File: src/rtl/mem_wb_stage.sv
// mem_wb_stage: memory-access/writeback stage with variable-latency data-memory handshake.
// Optional MISALIGN_CHECK_EN traps misaligned halfword/word accesses instead of issuing them.
module mem_wb_stage (
  input  logic        cpu_clk,
  input  logic        rst,
  input  logic        ex_valid,
  input  logic [4:0]  ex_rd,
  input  logic        ex_wb_sig,
  input  logic        ex_load,
  input  logic        ex_store,
  input  logic [2:0]  ex_funct3,
  input  logic [31:0] ex_alu,
  input  logic [31:0] ex_rs2_val,
  output logic        dmem_req,
  output logic        dmem_we,
  output logic [31:0] dmem_addr,
  output logic [3:0]  dmem_be,
  output logic [31:0] dmem_wdata,
  input  logic        dmem_ack,
  input  logic [31:0] dmem_rdata,
  output logic [4:0]  rd,
  output logic [31:0] wb,
  output logic        wb_sig,
  output logic        stall,
  output logic        misalign
);
  typedef enum logic [1:0] {IDLE, REQ, RESP} state_t;
  state_t state, state_nx;
  logic [1:0] ex_a, a_q;
  logic [2:0] f3_q;
  logic load_q, wen_q, mis, mis_q, is_mem, accept;
  logic [3:0] be_nx;
  logic [31:0] wdata_nx, ld_data;
  logic [7:0] lb;
  logic [15:0] lh;
  assign ex_a = ex_alu[1:0];
  assign is_mem = ex_load | ex_store;
  assign accept = state != REQ;
  assign be_nx = ex_funct3[1:0] == 2'b00 ? 4'b0001 << ex_a :
                 ex_funct3[1:0] == 2'b01 ? 4'b0011 << {ex_a[1], 1'b0} : 4'hF;
  assign wdata_nx = ex_funct3[1:0] == 2'b00 ? {4{ex_rs2_val[7:0]}} :
                    ex_funct3[1:0] == 2'b01 ? {2{ex_rs2_val[15:0]}} : ex_rs2_val;
`ifdef MISALIGN_CHECK_EN
  assign mis = (ex_funct3[1:0] == 2'b01 && ex_a[0]) || (ex_funct3[1] && ex_a != 2'b00);
`else
  assign mis = 1'b0;
`endif
  // load lane extraction uses the offset and size captured at accept time
  assign lb = dmem_rdata[{a_q, 3'b000} +: 8];
  assign lh = a_q[1] ? dmem_rdata[31:16] : dmem_rdata[15:0];
  assign ld_data = f3_q == 3'b000 ? {{24{lb[7]}}, lb} :
                   f3_q == 3'b001 ? {{16{lh[15]}}, lh} :
                   f3_q == 3'b100 ? {24'b0, lb} :
                   f3_q == 3'b101 ? {16'b0, lh} : dmem_rdata;
  always_ff @(posedge cpu_clk or posedge rst)
    if (rst) state <= IDLE;
    else state <= state_nx;
  always_comb
    state_nx = accept ? (!ex_valid ? IDLE : !is_mem ? RESP : mis ? IDLE : REQ) :
               dmem_ack ? (load_q ? RESP : IDLE) : REQ;
  always_comb begin
    stall = state == REQ;
    misalign = mis_q;
  end
  always_ff @(posedge cpu_clk or posedge rst) begin
    if (rst) begin
      rd <= '0;
      wb <= '0;
      wb_sig <= 1'b0;
      dmem_req <= 1'b0;
      dmem_we <= 1'b0;
      dmem_addr <= '0;
      dmem_be <= '0;
      dmem_wdata <= '0;
      mis_q <= 1'b0;
      a_q <= '0;
      f3_q <= '0;
      load_q <= 1'b0;
      wen_q <= 1'b0;
    end else if (accept) begin
      wb_sig <= ex_valid & ~is_mem & ex_wb_sig & |ex_rd;
      mis_q <= ex_valid & is_mem & mis;
      if (ex_valid && !is_mem) begin
        rd <= ex_rd;
        wb <= ex_alu;
      end
      if (ex_valid && is_mem && !mis) begin
        dmem_req <= 1'b1;
        dmem_we <= ex_store;
        dmem_addr <= {ex_alu[31:2], 2'b00};
        dmem_be <= be_nx;
        dmem_wdata <= wdata_nx;
        rd <= ex_rd;
        a_q <= ex_a;
        f3_q <= ex_funct3;
        load_q <= ex_load;
        wen_q <= ex_wb_sig & |ex_rd;
      end
    end else if (dmem_ack) begin
      dmem_req <= 1'b0;
      if (load_q) begin
        wb <= ld_data;
        wb_sig <= wen_q;
      end
    end
  end
endmodule

File: config.mk
export PLATFORM = ihp-sg13g2
export DESIGN_NAME = mem_wb_stage
export DESIGN_NICKNAME = d
export VERILOG_FILES = /design/src/rtl/mem_wb_stage.sv
export SDC_FILE = /design/constraint.sdc
export NUM_CORES = 1
export LEC_CHECK = 0
export ABC_CLOCK_PERIOD_IN_PS = 3510
export BUFFER_PORTS_ARGS = -buffer_cell sg13g2_buf_1
export CAP_MARGIN = 20
export CELL_PAD_IN_SITES_DETAIL_PLACEMENT = 1
export CELL_PAD_IN_SITES_GLOBAL_PLACEMENT = 2
export CORE_MARGIN = 25
export CORE_UTILIZATION = 35
export DETAILED_ROUTE_END_ITERATION = 8
export HOLD_SLACK_MARGIN = 0.15
export PLACE_DENSITY_LB_ADDON = 0.08
export SLEW_MARGIN = 20
export SYNTH_ARGS = -nofsm -noshare
export SYNTH_HDL_FRONTEND = slang
export SYNTH_SLANG_ARGS = --single-unit
File: constraint.sdc
create_clock -name cpu_clk -period 3.51 [get_ports cpu_clk]
set_input_delay 0.351 -clock cpu_clk [delete_from_list [all_inputs] [get_ports cpu_clk]]
set_output_delay 0.351 -clock cpu_clk [all_outputs]
set_load 0.01 [all_outputs]
File: ihp-sg13g2_excerpts/config.mk
# From ihp-sg13g2/config.mk (excerpt)
# A value set with ?= is a default, which the design's own settings replace.
export DONT_USE_CELLS += \
sg13g2_lgcp_1 \
sg13g2_sighold \
sg13g2_slgcp_1 \
sg13g2_dfrbp_2
export IO_PLACER_V ?= Metal2
export IO_PLACER_H ?= Metal3
export CORE_MARGIN ?= 17.5
export PLACE_DENSITY ?= 0.65
export MIN_ROUTING_LAYER    ?= Metal2
export MAX_ROUTING_LAYER    ?= Metal5
File: ihp-sg13g2_excerpts/tech.lef
# From ihp-sg13g2/lef/sg13g2_tech.lef (excerpt)
LAYER Metal1
  TYPE ROUTING ;
  DIRECTION HORIZONTAL ;
  PITCH 0.42 ;
  WIDTH 0.16 ;
END Metal1
LAYER Metal2
  TYPE ROUTING ;
  DIRECTION VERTICAL ;
  PITCH 0.48 ;
  WIDTH 0.20 ;
END Metal2
LAYER Metal3
  TYPE ROUTING ;
  DIRECTION HORIZONTAL ;
  PITCH 0.42 ;
  WIDTH 0.20 ;
END Metal3
LAYER Metal4
  TYPE ROUTING ;
  DIRECTION VERTICAL ;
  PITCH 0.48 ;
  WIDTH 0.20 ;
END Metal4
LAYER Metal5
  TYPE ROUTING ;
  DIRECTION HORIZONTAL ;
  PITCH 0.42 ;
  WIDTH 0.20 ;
END Metal5
# From ihp-sg13g2/lef/sg13g2_stdcell.lef (excerpt)
SITE CoreSite
  CLASS CORE ;
  SIZE 0.48 BY 3.78 ;
END CoreSite
File: ihp-sg13g2_excerpts/setRC.tcl
# From ihp-sg13g2/setRC.tcl (excerpt)
# Resistance in kohm and capacitance in pF, per um of wire. Final timing uses extracted values instead.
set_layer_rc -layer Metal2 -resistance 2.53519E-03 -capacitance 1.69121E-04
set_layer_rc -layer Metal3 -resistance 1.54329E-03 -capacitance 1.82832E-04
set_layer_rc -layer Metal4 -resistance 6.31424E-04 -capacitance 1.66454E-04
set_layer_rc -layer Metal5 -resistance 6.84051E-04 -capacitance 8.57431E-05
set_wire_rc -signal -resistance 2.07259E-03 -capacitance 1.73072E-04
set_wire_rc -clock -resistance 2.48603E-03 -capacitance 1.44812E-04
File: ihp-sg13g2_excerpts/cells.lib
/* Excerpt of the cell library that the flow read, with its values unchanged. Cells: for some kinds
   of gate, the type with the most total area after synthesis (run 1). It also covers part of the
   worst setup path after synthesis (run 1). Some of that path's arcs have their delay table, in
   full. The other tables are samples, cut to their first index points. Other cells, attributes and
   tables are omitted. */
/* ihp-sg13g2/lib/sg13g2_stdcell_typ_1p20V_25C.lib */
library (sg13g2_stdcell_typ_1p20V_25C) {
  delay_model : table_lookup;
  capacitive_load_unit (1,pf);
  leakage_power_unit : "1pW";
  time_unit : "1ns";
  voltage_unit : "1V";
  input_threshold_pct_fall : 50;
  input_threshold_pct_rise : 50;
  nom_temperature : 25;
  nom_voltage : 1.2;
  output_threshold_pct_fall : 50;
  output_threshold_pct_rise : 50;
  slew_lower_threshold_pct_fall : 20;
  slew_lower_threshold_pct_rise : 20;
  slew_upper_threshold_pct_fall : 80;
  slew_upper_threshold_pct_rise : 80;
  operating_conditions (sg13g2_stdcell_typ_1p20V_25C) {
    process : 1;
    temperature : 25;
    voltage : 1.2;
  }
  lu_table_template (TIMING_DELAY_7x7ds1) {
    variable_1 : input_net_transition;
    variable_2 : total_output_net_capacitance;
  }
  power_lut_template (passive_POWER_7x1ds1) {
    variable_1 : input_transition_time;
  }
  cell (sg13g2_a21oi_2) {
    area : 14.5152;
    pin (Y) {
      direction : "output";
      function : "!((A1*A2)+B1)";
      timing () {
        related_pin : "A1";
        timing_sense : negative_unate;
        timing_type : combinational;
        cell_fall (TIMING_DELAY_7x7ds1) {
          index_1 ("0.0186, 0.0966, 0.174, 0.3294, 0.6408, 1.263, 2.5074");
          index_2 ("0.001, 0.0468, 0.078, 0.1296, 0.216, 0.36, 0.6");
          values ( \
            "0.0360945, 0.133629, 0.197825, 0.303535, 0.480483, 0.774502, 1.26474", \
            "0.0637239, 0.17566, 0.240317, 0.346135, 0.522742, 0.817585, 1.30751", \
            "0.0806653, 0.212489, 0.280869, 0.38807, 0.564745, 0.85905, 1.34941", \
            "0.103948, 0.270867, 0.350547, 0.467041, 0.647822, 0.942339, 1.43191", \
            "0.136403, 0.357858, 0.45845, 0.598073, 0.801582, 1.10925, 1.60085", \
            "0.179835, 0.48178, 0.614215, 0.795996, 1.04603, 1.40259, 1.93011", \
            "0.237309, 0.647697, 0.831107, 1.07427, 1.40553, 1.85557, 2.48591" \
          );
        }
      }
    }
    pin (A1) {
      direction : "input";
      capacitance : 0.00581304;
      rise_capacitance : 0.00575811;
      fall_capacitance : 0.00586796;
    }
    pin (A2) {
      direction : "input";
      capacitance : 0.00608028;
      rise_capacitance : 0.00617136;
      fall_capacitance : 0.0059892;
    }
    pin (B1) {
      direction : "input";
      capacitance : 0.00564011;
      rise_capacitance : 0.00578165;
      fall_capacitance : 0.00549856;
    }
  }
  cell (sg13g2_a22oi_1) {
    area : 10.8486;
    cell_leakage_power : 138.865;
    pin (Y) {
      direction : "output";
      function : "!((A1*A2)+(B1*B2))";
    }
    pin (A1) {
      direction : "input";
      capacitance : 0.00310361;
      rise_capacitance : 0.00308057;
      fall_capacitance : 0.00312665;
    }
    pin (A2) {
      direction : "input";
      capacitance : 0.00309569;
      rise_capacitance : 0.00314706;
      fall_capacitance : 0.00304433;
    }
    pin (B1) {
      direction : "input";
      capacitance : 0.00303787;
      rise_capacitance : 0.00317505;
      fall_capacitance : 0.0029007;
    }
    pin (B2) {
      direction : "input";
      capacitance : 0.00301539;
      rise_capacitance : 0.00307879;
      fall_capacitance : 0.002952;
    }
  }
  cell (sg13g2_dfrbpq_1) {
    area : 48.9888;
    cell_leakage_power : 510.516;
    pin (Q) {
      direction : "output";
      function : "IQ";
    }
    pin (CLK) {
      direction : "input";
      capacitance : 0.00276968;
      rise_capacitance : 0.00296935;
      fall_capacitance : 0.00253673;
      internal_power () {
        rise_power (passive_POWER_7x1ds1) {
          index_1 ("0.0186, 0.0966, 0.174");
          values ( \
            "0.0110468, 0.0106605, 0.0106869" \
          );
        }
      }
    }
    pin (D) {
      direction : "input";
      capacitance : 0.00141962;
      rise_capacitance : 0.00140953;
      fall_capacitance : 0.00142972;
    }
    pin (RESET_B) {
      direction : "input";
      capacitance : 0.00508666;
      rise_capacitance : 0.00509659;
      fall_capacitance : 0.00507838;
    }
    ff (IQ,IQN) {
      clear : "RESET_B'";
      clocked_on : "CLK";
      next_state : "D";
    }
  }
  cell (sg13g2_inv_8) {
    area : 18.144;
    pin (Y) {
      direction : "output";
      function : "!(A)";
      timing () {
        related_pin : "A";
        timing_sense : negative_unate;
        timing_type : combinational;
        cell_rise (TIMING_DELAY_7x7ds1) {
          index_1 ("0.0186, 0.0966, 0.174, 0.3294, 0.6408, 1.263, 2.5074");
          index_2 ("0.001, 0.1872, 0.312, 0.5184, 0.864, 1.44, 2.4");
          values ( \
            "0.0163317, 0.0846279, 0.12808, 0.199868, 0.319812, 0.520044, 0.853016", \
            "0.0300496, 0.127015, 0.172225, 0.244338, 0.364367, 0.565383, 0.897713", \
            "0.0366033, 0.160663, 0.211124, 0.285928, 0.406703, 0.606652, 0.940107", \
            "0.0441293, 0.212411, 0.276005, 0.363332, 0.492021, 0.694798, 1.02802", \
            "0.0523154, 0.28743, 0.373348, 0.487656, 0.642536, 0.864862, 1.20697", \
            "0.0593359, 0.384414, 0.507394, 0.663035, 0.869787, 1.14378, 1.53119", \
            "0.062054, 0.504316, 0.679407, 0.904246, 1.1909, 1.56416, 2.05753" \
          );
        }
      }
    }
    pin (A) {
      direction : "input";
      capacitance : 0.0224507;
      rise_capacitance : 0.0228521;
      fall_capacitance : 0.0220493;
    }
  }
  cell (sg13g2_mux2_1) {
    area : 18.144;
    cell_leakage_power : 246.339;
    pin (X) {
      direction : "output";
      function : "(!S*A0)+(S*A1)";
    }
    pin (A0) {
      direction : "input";
      capacitance : 0.00278055;
      rise_capacitance : 0.00282301;
      fall_capacitance : 0.00273808;
    }
    pin (A1) {
      direction : "input";
      capacitance : 0.00288461;
      rise_capacitance : 0.0029269;
      fall_capacitance : 0.00284232;
    }
    pin (S) {
      direction : "input";
      capacitance : 0.00505031;
      rise_capacitance : 0.00509659;
      fall_capacitance : 0.00500403;
    }
  }
  cell (sg13g2_nand2_1) {
    area : 7.2576;
    cell_leakage_power : 81.2456;
    pin (Y) {
      direction : "output";
      function : "!(A*B)";
    }
    pin (A) {
      direction : "input";
      capacitance : 0.00288593;
      rise_capacitance : 0.00292764;
      fall_capacitance : 0.00284422;
    }
    pin (B) {
      direction : "input";
      capacitance : 0.00297812;
      rise_capacitance : 0.00309603;
      fall_capacitance : 0.0028602;
    }
  }
  cell (sg13g2_o21ai_1) {
    area : 9.072;
    cell_leakage_power : 126.64;
    pin (Y) {
      direction : "output";
      function : "!((A1+A2)*B1)";
    }
    pin (A1) {
      direction : "input";
      capacitance : 0.00337155;
      rise_capacitance : 0.00346418;
      fall_capacitance : 0.00327892;
    }
    pin (A2) {
      direction : "input";
      capacitance : 0.0033406;
      rise_capacitance : 0.00352754;
      fall_capacitance : 0.00315366;
    }
    pin (B1) {
      direction : "input";
      capacitance : 0.00320963;
      rise_capacitance : 0.00329962;
      fall_capacitance : 0.00311964;
    }
  }
}
**Yosys cells after proc, flatten, opt, wreduce, memory -nomap -nowiden**

Cells that the tools add are included.

- Eq/ne operators: 8
- Shift-type cells: 3
- Mux-type cells: 26
- Bitwise operators: 6
- Reductions and logical operators: 14

Operators by type and width:

| operator | number |
|---|---|
| 2-to-1 mux 32 bit | 10 |
| indexed part select 32 x 6 -> 8 bit | 1 |
| 2-to-1 mux 16 bit | 1 |
| 2-to-1 mux 2 bit | 5 |
| 2-to-1 mux 5 bit | 2 |
| 2-to-1 mux 4 bit | 2 |
| AND reduction 2 bit | 4 |
| equality test 3 bit, second input constant | 2 |
| 2-to-1 mux 1 bit | 6 |
| inequality test 2 x 1 -> 1 bit, second input constant | 3 |
| nonzero test 2 bit | 3 |
| OR reduction 5 bit | 1 |
| bitwise AND 1 bit | 4 |
| equality test 2 x 1 -> 1 bit, second input constant | 2 |
| << shifter 1 x 2 -> 4 bit, first input constant | 1 |
| << shifter 2 x 2 -> 4 bit, first input constant | 1 |
| equality test 3 x 1 -> 1 bit, second input constant | 1 |
| zero test 3 bit | 1 |
| AND reduction 3 bit | 1 |
| logical AND 1 bit | 2 |
| zero test 2 bit | 1 |
| zero test 1 bit | 1 |
| inverter 1 bit | 1 |
| bitwise OR 1 bit | 1 |

- Register bits: 115
- Output and inout port bits: 110
- Logic and storage cells: 70

**Logic depth before layout (Yosys ltp)**

Gate-level depths: netlist (run 1).

- Word-level depth: 8
- Depth in mapped cells: 10

**Worst setup path before layout (run 1)**

Ideal clock, no wire load.

- Kind: in2reg
- From: in ex_valid
- To: reg wb[10]
- Library setup time: 127 ps
- Arrival: 937 ps
- Slack: 2446 ps
- Cell stages on the path: 9
- Cells stage by stage: and2_1 buf_4 a21oi_2 buf_8 inv_8 buf_16 buf_8 o21ai_1 a22oi_1

- Longest elaborated chain between the ends: 3

Ends and longest elaborated chain:

| item | RTL line | source |
|---|---|---|
| start: declaration | 6 | `input logic ex_valid,` |
| logical AND 1 bit | 83 | `if (ex_valid && !is_mem) begin` |
| inequality test 2 x 1 -> 1 bit (no source line) | n/a |  |
| AND reduction 3 bit (no source line) | n/a |  |
| end signal: assignment | 85 | `wb <= ex_alu;` |
| end signal: assignment | 102 | `wb <= ld_data;` |
| end: declaration | 22 | `output logic [31:0] wb,` |

Every way passes these cells.
A chain may end at the register's enable or synchronous reset.

**Worst setup path in the final report (run 1)**

- From: reg state[1]
- To: out stall

- Longest elaborated chain between the ends: 1

Ends and longest elaborated chain:

| item | RTL line | source |
|---|---|---|
| start: declaration | 28 | `state_t state, state_nx;` |
| start signal: assignment | 57 | `else state <= state_nx;` |
| equality test 2 x 1 -> 1 bit | 62 | `stall = state == REQ;` |
| end: declaration | 24 | `output logic stall,` |

Every way passes these cells.

**The excerpt's cells in the synthesized netlist (run 1)**

Instances and area:

| library cell | number | total area (µm²) |
|---|---|---|
| dfrbpq_1 | 115 | 5633.7 |
| mux2_1 | 53 | 961.6 |
| o21ai_1 | 65 | 589.7 |
| nand2_1 | 79 | 573.4 |
| a22oi_1 | 41 | 444.8 |
| a21oi_2 | 2 | 29.0 |
| inv_8 | 1 | 18.1 |
| other types (25) | 210 | 2081.1 |
| all cells | 566 | 10331.5 |

**Worst setup path after synthesis (run 1), arc by arc**

Ideal clock, no wire load.

- Kind: in2reg
- Input arrival: 0.3510 ns

Arc by arc:

| library cell | timing arc | edges | slew at the input (ns) | fanout | load (pF) | arc delay (ns) | output arrival (ns) |
|---|---|---|---|---|---|---|---|
| and2_1 | A->X | rise->rise | 0.0000 | 1 | 0.0039 | 0.0674 | 0.4184 |
| buf_4 | A->X | rise->rise | 0.0302 | 6 | 0.0239 | 0.0958 | 0.5142 |
| a21oi_2 | A1->Y | rise->fall | 0.0413 | 1 | 0.0084 | 0.0606 | 0.5748 |
| buf_8 | A->X | fall->fall | 0.0541 | 9 | 0.0511 | 0.0978 | 0.6726 |
| inv_8 | A->Y | fall->rise | 0.0355 | 2 | 0.0212 | 0.0274 | 0.7000 |
| buf_16 | A->X | rise->rise | 0.0215 | 10 | 0.0440 | 0.0659 | 0.7659 |
| buf_8 | A->X | rise->rise | 0.0250 | 10 | 0.0321 | 0.0712 | 0.8370 |
| o21ai_1 | B1->Y | rise->fall | 0.0296 | 1 | 0.0030 | 0.0420 | 0.8790 |
| a22oi_1 | B2->Y | fall->rise | 0.0377 | 1 | 0.0014 | 0.0581 | 0.9372 |

- Arrival: 0.9372 ns
- Data required time: 3.3828 ns
- Slack: 2.4456 ns

==> reports/qor.yml, run 1 <==
hold_path:
  hp-start: "dmem_ack"
  hp-class: "input port to register"
  holdPathEnd: "state[0]$_DFF_PP0_"
  min_delay_path_depth: 2
drt:
  wl_metal3_um: 14200
  via_per_inst: 5.91
  drc: 0
  via_count: 5356
  routed_wl_um: 31200
  dr.pass1.iters: 4
  wl_per_cell_um: 34.4
  drt-initial-drc-count: 192
  wl_metal2_um: 16800
  wl_metal4_um: 135
  final_antenna_net_count: 0
sta:
  timing.slew.headroom_pct: 84.1
  slew_violations: 0
  setup_tns_ns: 0
  period_minus_slack_ns: 1.69
  hold_viol: 0
  min_period_over_period_pct: 48.1
  clock_skew_ns: 0.0294
  fmax_ghz: 0.593
  drv_fanout: 1
  setup_viol: 0
  layout_setup_ws_ns: 1.82
  max_slew.worst_pin.slew_ns: 0.399
  rsz0062_at_grt: "false"
layout:
  drive_gt1_share_pct: 6.17
  antenna_cells: 0
  synthToLayoutAreaGrowth_pct: 35.5
  nNetsFinal: 1007
synth:
  synth_comb_area_leader: "compound AO/OA/AOI/OAI gates"
  synth_xor_area_share_pct: 0
  synth_cell_types: 32
  synthSimpleGateAreaFrac_pct: 12.2
  ys_seq_elements: 115
  netlist_instances: 566
  synth_mux_area_share_pct: 9.31
  seq_area_frac_synth_pct: 54.5
  synth_area_um2: 10300
  yosysWarnings: 1
  synth_area_per_cell_um2: 18.3
  synth_compound_gate_area_share_pct: 17.4
floorplanning:
  design.core.area_um2: 29100
  start_util_pct: 35.4
  ios: 221
  dieArea_um2: 49200
  num_tap_cells: 0
  rows: 45
  die_w_um: 222
  die_h_um: 222
global_route:
  grt_use_metal4_pct: 0
  grt_start_max_net_pins: 17
  antenna_found_initial: 0
  use_metal2_pct: 20.0
  grtUsagemetal3_pct: 13.5
  grt_pass1_vias: 5750
  gr-usage-all-layers_pct: 8.23
  grt-ovfl-total: 0
  busiest_layer: "Metal2"
  grt_pass1_wl_um: 44100
clocking:
  cts_resized: 0
  cts_sinks: 115
  clk_pin_slew_ns: 0.02
  cts_buffers: 49
  clockBufferDepth: 3
  h-tree-depth: 5
  cts_setup_buffers: 0
  cts_hold_buf: 0
  cts_root_buffer: "buf_8"
  cts_tree: "done"
  clk_latency_ns: 0.38
place:
  globalplace.congestion: 0.579
  port_buffers: 217
  pre_cts_ws_ns: 1.71
  dp_hpwl_um: 25300
worst_setup_path:
  r2r-start: "state[1]$_DFF_PP0_"
  crit_type: "register to output pin"
  cp_common_cell: "buf_1"
  cpMaxStageDelayCell: "buf_1"
  crit_path_max_fanout: 8
  worstPathRequired_ns: 3.16
  startpoint_type: "register"
  startpoint: "state[1]$_DFF_PP0_"
  reg2reg_slack_ns: 1.85
  cp_slowest_stage_delay_ns: 0.19
  worstRegToRegCells: 8
  critical_path_arrival_ns: 1.34
  regToRegEndpoint: "dmem_wdata[2]$_DFFE_PP0P_"
  crit_path_end_kind: "output pin"
  cp_cell_sequence: "nand2b_2 -> buf_1 -> inv_2 -> buf_1 -> buf_1"
power:
  power_density_nw_per_um2: 389
  peakVddDrop_mv: 3.16
  leakage_nw: 969
  design_power_total_mw: 5.45
status:
  violations: "max-fanout violations"
  status: "finished, violations left"
job:
  cap_violations: 0
kinds of logic (layout without fill, tap and decap cells):
logic type	after synthesis	count (layout)
other	1	3
multiplexers	53	53
AND/OR/NAND/NOR	156	156
AO/OA/AOI/OAI	179	179
buffers and inverters	62	401
flip-flops	115	115
synth_stat cells (all sizes together):
cell	count	area, um2
buf	46	570
or3	1	12.7
nor2b	28	254
nor2	23	171
nand4	1	10.9
and2	2	18.1
nand3b	1	12.7
nand2	80	584
o21ai	65	590
nand2b	12	114
a22oi	41	445
mux2	53	962
a221oi	8	116
a21o	14	178
dfrbpq	115	5630
or4	1	14.5
tielo	1	7.26
nand3	1	9.07
a21oi	51	474
nor3	4	36.3
inv	16	102
or2	2	18.1
final cells by class:
cell class / count / area [um2]
fillers: 1975 / 15100
tie cells: 3 / 21.8
inverters: 16 / 102
flip-flops and latches: 115 / 5630
multi-input cells: 388 / 4020
repair buffers: 323 / 2650
clock inverters: 13 / 70.8
clock buffers: 49 / 1500
placed cells by master, fill, tap and decap left out, types with 2 or more instances in the layout:
| cell | n |
|---|---|
| buf_1 | 289 |
| dfrbpq_1 | 115 |
| nand2_1 | 79 |
| o21ai_1 | 65 |
| mux2_1 | 53 |
| a21oi_1 | 49 |
| a22oi_1 | 41 |
| dlygate4sd3_1 | 34 |
| buf_8 | 33 |
| nor2b_1 | 28 |
| inv_1 | 27 |
| nor2_1 | 22 |
| buf_16 | 16 |
| a21o_1 | 14 |
| nand2b_1 | 11 |
| a221oi_1 | 8 |
| nor3_1 | 4 |
| tielo | 3 |
| and2_1 | 2 |
| a21oi_2 | 2 |
| or2_1 | 2 |
sequential cells by signal, indices dropped and copies added, names as in the netlist:
name,count
state,2
dmem_addr,30
a_q,2
dmem_wdata,32
dmem_req,1
wb_sig,1
dmem_be,4
wen_q,1
load_q,1
rd,5
dmem_we,1
f3_q,3
wb,32
critical path, delay by kind of cell, from the launching register on:
family | cells | cell delay [ns]
buf+inv | 4 | 0.63
flops | 1 | 0.16
simple gates | 1 | 0.16
report_power, final:
part | internal, mW | total (mW) | switching, mW
Combinational | 0.444 | 1.05 | 0.608
Clock | 1.36 | 1.90 | 0.542
Sequential | 2.35 | 2.50 | 0.147
Total | 4.16 | 5.45 | 1.30
metrics by stage:
| step | instance area, um2 | util (%) | instances | hold slack, ns |
|---|---|---|---|---|
| finish | 14000 | 48.0 | 907 | 0.187 |
| global route | 14000 | 48.0 | 907 | 0.151 |
| CTS | 13500 | 46.1 | 873 | 0.157 |
| detailed placement | 11900 | 40.7 | 811 | 0.275 |
| global placement | 11900 | 40.7 | 811 | 0.270 |
| floorplan | 10300 | - | 568 | 0.264 |
worst max-delay path by stage:
stage	to
after CTS	stall
after detailed placement	dmem_wdata[2]$_DFFE_PP0P_
after floorplan	a_q[0]$_DFFE_PP0P_
after global placement	dmem_wdata[7]$_DFFE_PP0P_
final	stall
after global routing	dmem_wdata[2]$_DFFE_PP0P_
layer usage:
| metal | vias to the layer above | part of all wire, % |
|---|---|---|
| Metal1 | 2743 | - |
| Metal2 | 2581 | 54 |
| Metal3 | 30 | 46 |
| Metal4 | 2 | 0.43 |
| Metal5 | - | 0.022 |
No activity file was read; power rests on OpenSTA's default activity.
==> run 2: changes to the inputs <==
- ABC_CLOCK_PERIOD_IN_PS: 3510 -> 1600
- CORE_UTILIZATION: 35 -> 33
- clock period: 3.51 -> 1.6 ns (I/O delays scaled with it)
==> reports/qor.yml, run 2 (same netlist as run 1, synthesis figures left out) <==
status:
  status: "finished, violations left"
  violations: "max-fanout violations"
worst_setup_path:
  regToRegEndpoint: "dmem_addr[24]$_DFFE_PP0P_"
  cp_common_cell: "buf_1"
  cpMaxStageDelayCell: "buf_1"
  critical_path_arrival_ns: 1.29  # -0.05 ns
  crit_path_end_kind: "output pin"
  startpoint: "state[1]$_DFF_PP0_"
  crit_path_max_fanout: 8  # unchanged
  crit_type: "register to output pin"
  cp_slowest_stage_delay_ns: 0.18  # about the same
  cp_cell_sequence: "nand2b_2 -> buf_1 -> inv_2 -> buf_1 -> buf_1"
  worst-path-buf-inv: 4  # unchanged
  endpoint: "stall"
  worstPathRequired_ns: 1.44  # -1.72 ns
  cp.depth: 5  # unchanged
  r2r-start: "state[1]$_DFF_PP0_"
  worstRegToRegCells: 6  # -2
  reg2reg_slack_ns: 0.24  # -1.61 ns
  startpoint_type: "register"
  critPathTopFamily: "buffers and inverters"
floorplanning:
  start_util_pct: 33.7  # -1.7 points
  dieArea_um2: 51500  # +4.7%
  num_tap_cells: 0  # unchanged
  design.core.area_um2: 30600  # +5.1%
  rows: 46  # +2.2%
  die_w_um: 227  # +2.3%
  die_h_um: 227  # +2.3%
  ios: 221  # unchanged
global_route:
  grt_pass1_wl_um: 49700  # +13%
  grt_pass1_vias: 6461  # +12%
  gr-usage-all-layers_pct: 8.68  # +0.45 points
  grt_start_max_net_pins: 17  # unchanged
  antenna_found_initial: 0  # unchanged
  grt-ovfl-total: 0  # unchanged
hold_path:
  hp-class: "input port to register"
sta:
  fmax_ghz: 0.687
  layout_setup_ws_ns: 0.145  # -1.68 ns
  max_slew.worst_pin.slew_ns: 0.454  # +0.0550 ns
  clock_skew_ns: 0.00722  # -0.0222 ns
  hold_viol: 0  # unchanged
  min_period_over_period_pct: 90.9
  rsz0062_at_grt: "false"
  slew_violations: 0  # unchanged
  setup_tns_ns: 0  # unchanged
  timing.slew.headroom_pct: 81.9  # -2.2 points
  period_minus_slack_ns: 1.45
  drv_fanout: 1  # unchanged
  setup_viol: 0  # unchanged
place:
  pre_cts_ws_ns: 0.200  # -1.51 ns
  globalplace.congestion: 0.572  # -1.2%
  port_buffers: 217  # unchanged
  dp_hpwl_um: 26100  # +3.1%
clocking:
  clockBufferDepth: 3  # unchanged
  cts_resized: 0  # unchanged
  clk_latency_ns: 0.37  # about the same
  cts_root_buffer: "buf_8"
  cts_buffers: 49  # unchanged
  cts_sinks: 115  # unchanged
  h-tree-depth: 5  # unchanged
  cts_setup_buffers: 0  # unchanged
  cts_tree: "done"
  clk_pin_slew_ns: 0.02  # about the same
drt:
  drt-initial-drc-count: 226  # +18%
  dr.pass1.iters: 4  # unchanged
  final_antenna_net_count: 0  # unchanged
  via_count: 5721  # +6.8%
  drc: 0  # unchanged
  routed_wl_um: 33600  # +7.8%
  via_per_inst: 5.69  # -3.7%
  wl_per_cell_um: 33.4  # -2.8%
layout:
  layout_commonest_cell: "buf_1"
  synthToLayoutAreaGrowth_pct: 50.7
  layout_common_cells: "buf_1 (287), dlygate4sd3_1 (125), dfrbpq_1 (115)"
  antenna_cells: 0  # unchanged
  drive_gt1_share_pct: 6.66  # +0.49 points
  nNetsFinal: 1106  # +9.8%
  fillers: 2030  # +2.8%
  top_regs: "dmem_wdata: 32 flops, wb: 32 flops, dmem_addr: 30 flops"
job:
  cap_violations: 0  # unchanged
power:
  power_density_nw_per_um2: 782  # +100%
  peakVddDrop_mv: 12.5  # +290%
  leakage_nw: 989  # +2.1%
## run 2: cell count changes in the layout (fill, tap and decap cells not counted)
cell / delta
dlygate4sd3_1: +91
inv_2: +1
buf_1: -2
buf_2: +9
inv_1: -1
buf_4: +1
## run 2: layout make-up
cell class / instances / area (um2) / share of cell area (%)
Clock buffer: 49 / 1500 / 9.66
Clock inverter: 13 / 70.8 / 0.454
Inverter: 16 / 103 / 0.664
Multi-Input combinational cell: 388 / 4020 / 25.8
Sequential cell: 115 / 5630 / 36.2
Tie cell: 3 / 21.8 / 0.140
Timing Repair Buffer: 422 / 4220 / 27.1
## run 2: worst min path at each step
| stage | startpoint | endpoint | slack (ns) | cells after the start |
|---|---|---|---|---|
| after floorplan | dmem_ack | state[0]$_DFF_PP0_ | 0.24 | 1 |
| after global placement | dmem_wdata[20]$_DFFE_PP0P_ | dmem_wdata[20]$_DFFE_PP0P_ | 0.27 | 2 |
| after detailed placement | dmem_wdata[20]$_DFFE_PP0P_ | dmem_wdata[20]$_DFFE_PP0P_ | 0.27 | 2 |
| after CTS | dmem_rdata[5] | wb[5]$_DFFE_PP0P_ | 0.17 | 4 |
| after global routing | dmem_rdata[5] | wb[5]$_DFFE_PP0P_ | 0.19 | 4 |
| final | ex_funct3[1] | dmem_be[3]$_DFFE_PP0P_ | 0.19 | 4 |
## run 2: stage by stage
step                instances  cell area, um2  hold WS, ns  power [mW]  util (%)
floorplan                 568           10300        0.243        6.81         -
global placement          819           12000        0.270        7.80      39.0
detailed placement        819           12000        0.274        7.88      39.0
CTS                      1006           15600        0.171        12.3      50.8
global route             1006           15600        0.192        12.8      50.8
finish                   1006           15600        0.186        12.2      50.8
## run 2: worst register-to-register path, stage by stage, from the launching register on
cell,delay (ns)
dfrbpq_1,0.16
nand2b_2,0.16
and2_1,0.17
nand2_2,0.12
buf_2,0.18
buf_1,0.24
mux2_1,0.22
## run 2: routing by layer
metal	vias up	wire, um	track usage [%]
Metal1	2938	-	-
Metal2	2712	18800	22.3
Metal4	0	404	0
Metal5	-	0	0
Metal3	71	14400	13.4
## run 2: repair_timing
item	CTS	global route
endpoints found under the setup margin	0	0
hold endpoints to repair	109	0
hold buffers	125	0
## run 2: where the power goes
part           switching (mW)  internal [mW]
Clock                    1.18           2.98
Combinational            1.39           1.13
Sequential              0.338           5.16
==> run 3: changes to the inputs <==
- CORE_MARGIN: 25 -> 18
==> reports/qor.yml, run 3 (same netlist as run 1, synthesis figures left out) <==
floorplanning:
  design.core.area_um2: 30700  # +0.27%
  num_tap_cells: 0  # unchanged
  ios: 221  # unchanged
  die_h_um: 213  # -6.2%
  dieArea_um2: 45300  # -12%
  start_util_pct: 33.6  # -0.092 points
  die_w_um: 213  # -6.2%
  rows: 46  # unchanged
sta:
  clock_skew_ns: 0.00847  # +0.00125 ns
  hold_viol: 0  # unchanged
  layout_setup_ws_ns: 0.138  # -0.00748 ns
  timing.slew.headroom_pct: 82.1  # +0.24 points
  min_period_over_period_pct: 91.4  # +0.47 points
  period_minus_slack_ns: 1.46  # +0.00748 ns
  setup_viol: 0  # unchanged
  fmax_ghz: 0.684  # -0.51%
  max_slew.worst_pin.slew_ns: 0.448  # -0.00604 ns
  rsz0062_at_grt: "false"
  whs_ns: 0.190  # +0.00362 ns
  drv_fanout: 1  # unchanged
  slew_violations: 0  # unchanged
  setup_tns_ns: 0  # unchanged
hold_path:
  hp-class: "input port to register"
worst_setup_path:
  r2r-start: "a_q[1]$_DFFE_PP0P_"
  cp_cell_sequence: "nand2b_2 -> buf_1 -> inv_2 -> buf_2 -> buf_1"
  crit_type: "register to output pin"
  startpoint: "state[1]$_DFF_PP0_"
  cpMaxStageDelayCell: "buf_2"
  cp_slowest_stage_delay_ns: 0.18  # about the same
  regToRegEndpoint: "wb[13]$_DFFE_PP0P_"
  reg2reg_slack_ns: 0.17  # -0.07 ns
  startpoint_type: "register"
  worst-path-buf-inv: 4  # unchanged
  crit_path_end_kind: "output pin"
  worstRegToRegCells: 5  # -1
  critPathTopFamily: "buffers and inverters"
  crit_path_max_fanout: 8  # unchanged
  worstPathRequired_ns: 1.44  # about the same
  critical_path_arrival_ns: 1.30  # about the same
  cp_common_cell: "buf_1"
  endpoint: "stall"
  cp.depth: 5  # unchanged
drt:
  wl_metal4_um: 226  # -44%
  wl_metal3_um: 14400  # about the same
  routed_wl_um: 32000  # -5.0%
  wl_per_cell_um: 31.9  # -4.5%
  via_per_inst: 5.75  # +1.1%
  via_count: 5756  # +0.61%
  wl_metal2_um: 17300  # -7.9%
  dr.pass1.iters: 4  # unchanged
  final_antenna_net_count: 0  # unchanged
  drt-initial-drc-count: 306  # +35%
  drc: 0  # unchanged
layout:
  fillers: 2020  # -0.49%
  synthToLayoutAreaGrowth_pct: 50.8  # about the same
  nNetsFinal: 1101  # -0.45%
  top_regs: "dmem_wdata: 32 flops, wb: 32 flops, dmem_addr: 30 flops"
  layout_common_cells: "buf_1 (280), dlygate4sd3_1 (122), dfrbpq_1 (115)"
  drive_gt1_share_pct: 7.19  # +0.53 points
  antenna_cells: 0  # unchanged
  layout_commonest_cell: "buf_1"
clocking:
  cts_buffers: 49  # unchanged
  cts_root_buffer: "buf_8"
  clk_latency_ns: 0.37  # about the same
  h-tree-depth: 5  # unchanged
  cts_setup_buffers: 0  # unchanged
  cts_sinks: 115  # unchanged
  clk_pin_slew_ns: 0.02  # about the same
  cts_tree: "done"
  clockBufferDepth: 3  # unchanged
global_route:
  grt-ovfl-total: 0  # unchanged
  grt_pass1_wl_um: 47500  # -4.5%
  grt_start_max_net_pins: 17  # unchanged
  grt_pass1_vias: 6343  # -1.8%
  gr-usage-all-layers_pct: 9.29  # +0.62 points
  antenna_found_initial: 0  # unchanged
status:
  violations: "max-fanout violations"
  status: "finished, violations left"
power:
  peakVddDrop_mv: 15.8  # +27%
  power_density_nw_per_um2: 781  # about the same
  leakage_nw: 993  # +0.41%
place:
  port_buffers: 217  # unchanged
  pre_cts_ws_ns: 0.166  # -0.0340 ns
  globalplace.congestion: 0.571  # -0.30%
  dp_hpwl_um: 24900  # -4.5%
job:
  cap_violations: 0  # unchanged
## run 3: cell types whose count changed in the layout (fill, tap and decap cells not counted), sizes merged
cell,before,now
dlygate4sd3,125,122
buf,346,344
## run 3: layout make-up
class | instances | area (um2) | share of cell area, %
tie | 3 | 21.8 | 0.140
multi-input combinational | 388 | 4020 | 25.8
timing repair buffer | 417 | 4230 | 27.1
inverter | 16 | 103 | 0.664
sequential | 115 | 5630 | 36.1
clock buffer | 49 | 1500 | 9.65
clock inverter | 13 | 70.8 | 0.454
## run 3: repair_timing
action	in CTS	in global routing
hold buffers	122	0
gates resized for setup	0	0
endpoints found under the hold margin	112	0
## run 3: how the worst min path moves through the flow
stage / from / endpoint / slack (ns) / depth (start not counted)
floorplan: dmem_ack / state[0]$_DFF_PP0_ / 0.24 / 1
global placement: dmem_wdata[20]$_DFFE_PP0P_ / dmem_wdata[20]$_DFFE_PP0P_ / 0.27 / 2
detailed placement: dmem_wdata[9]$_DFFE_PP0P_ / dmem_wdata[9]$_DFFE_PP0P_ / 0.28 / 2
CTS: dmem_rdata[1] / wb[1]$_DFFE_PP0P_ / 0.16 / 5
global route: dmem_rdata[1] / wb[1]$_DFFE_PP0P_ / 0.18 / 5
finish: ex_funct3[1] / dmem_be[3]$_DFFE_PP0P_ / 0.19 / 4
## run 3: stage by stage
step                      total power, mW  utilization, %  cells  area [um2]
after floorplan                      6.81               -    568       10300
after global placement               7.80            39.1    817       12000
after detailed placement             7.87            39.1    817       12000
after CTS                            12.3            50.7   1001       15600
after global routing                 12.7            50.7   1001       15600
final                                12.2            50.7   1001       15600
## run 3: worst reg2reg max path: stages, from the launching register on
cell and delay (ns):
dfrbpq_1 0.24, buf_1 0.16, mux2_1 0.20, mux2_1 0.14, a21oi_1 0.36, a22oi_1 0.17
## run 3: report_power, final
part / internal, mW / switching [mW]
clock: 2.98 / 1.18
sequential: 5.16 / 0.340
combinational: 1.14 / 1.37
total: 9.28 / 2.89
## run 3: layer usage
layer | GRT usage [%] | part of all wire (%) | up-vias
Metal1 | - | - | 2935
Metal2 | 23.3 | 54 | 2770
Metal3 | 14.8 | 45 | 51
Metal4 | 0 | 0.71 | 0
Metal5 | 0 | 0 | -
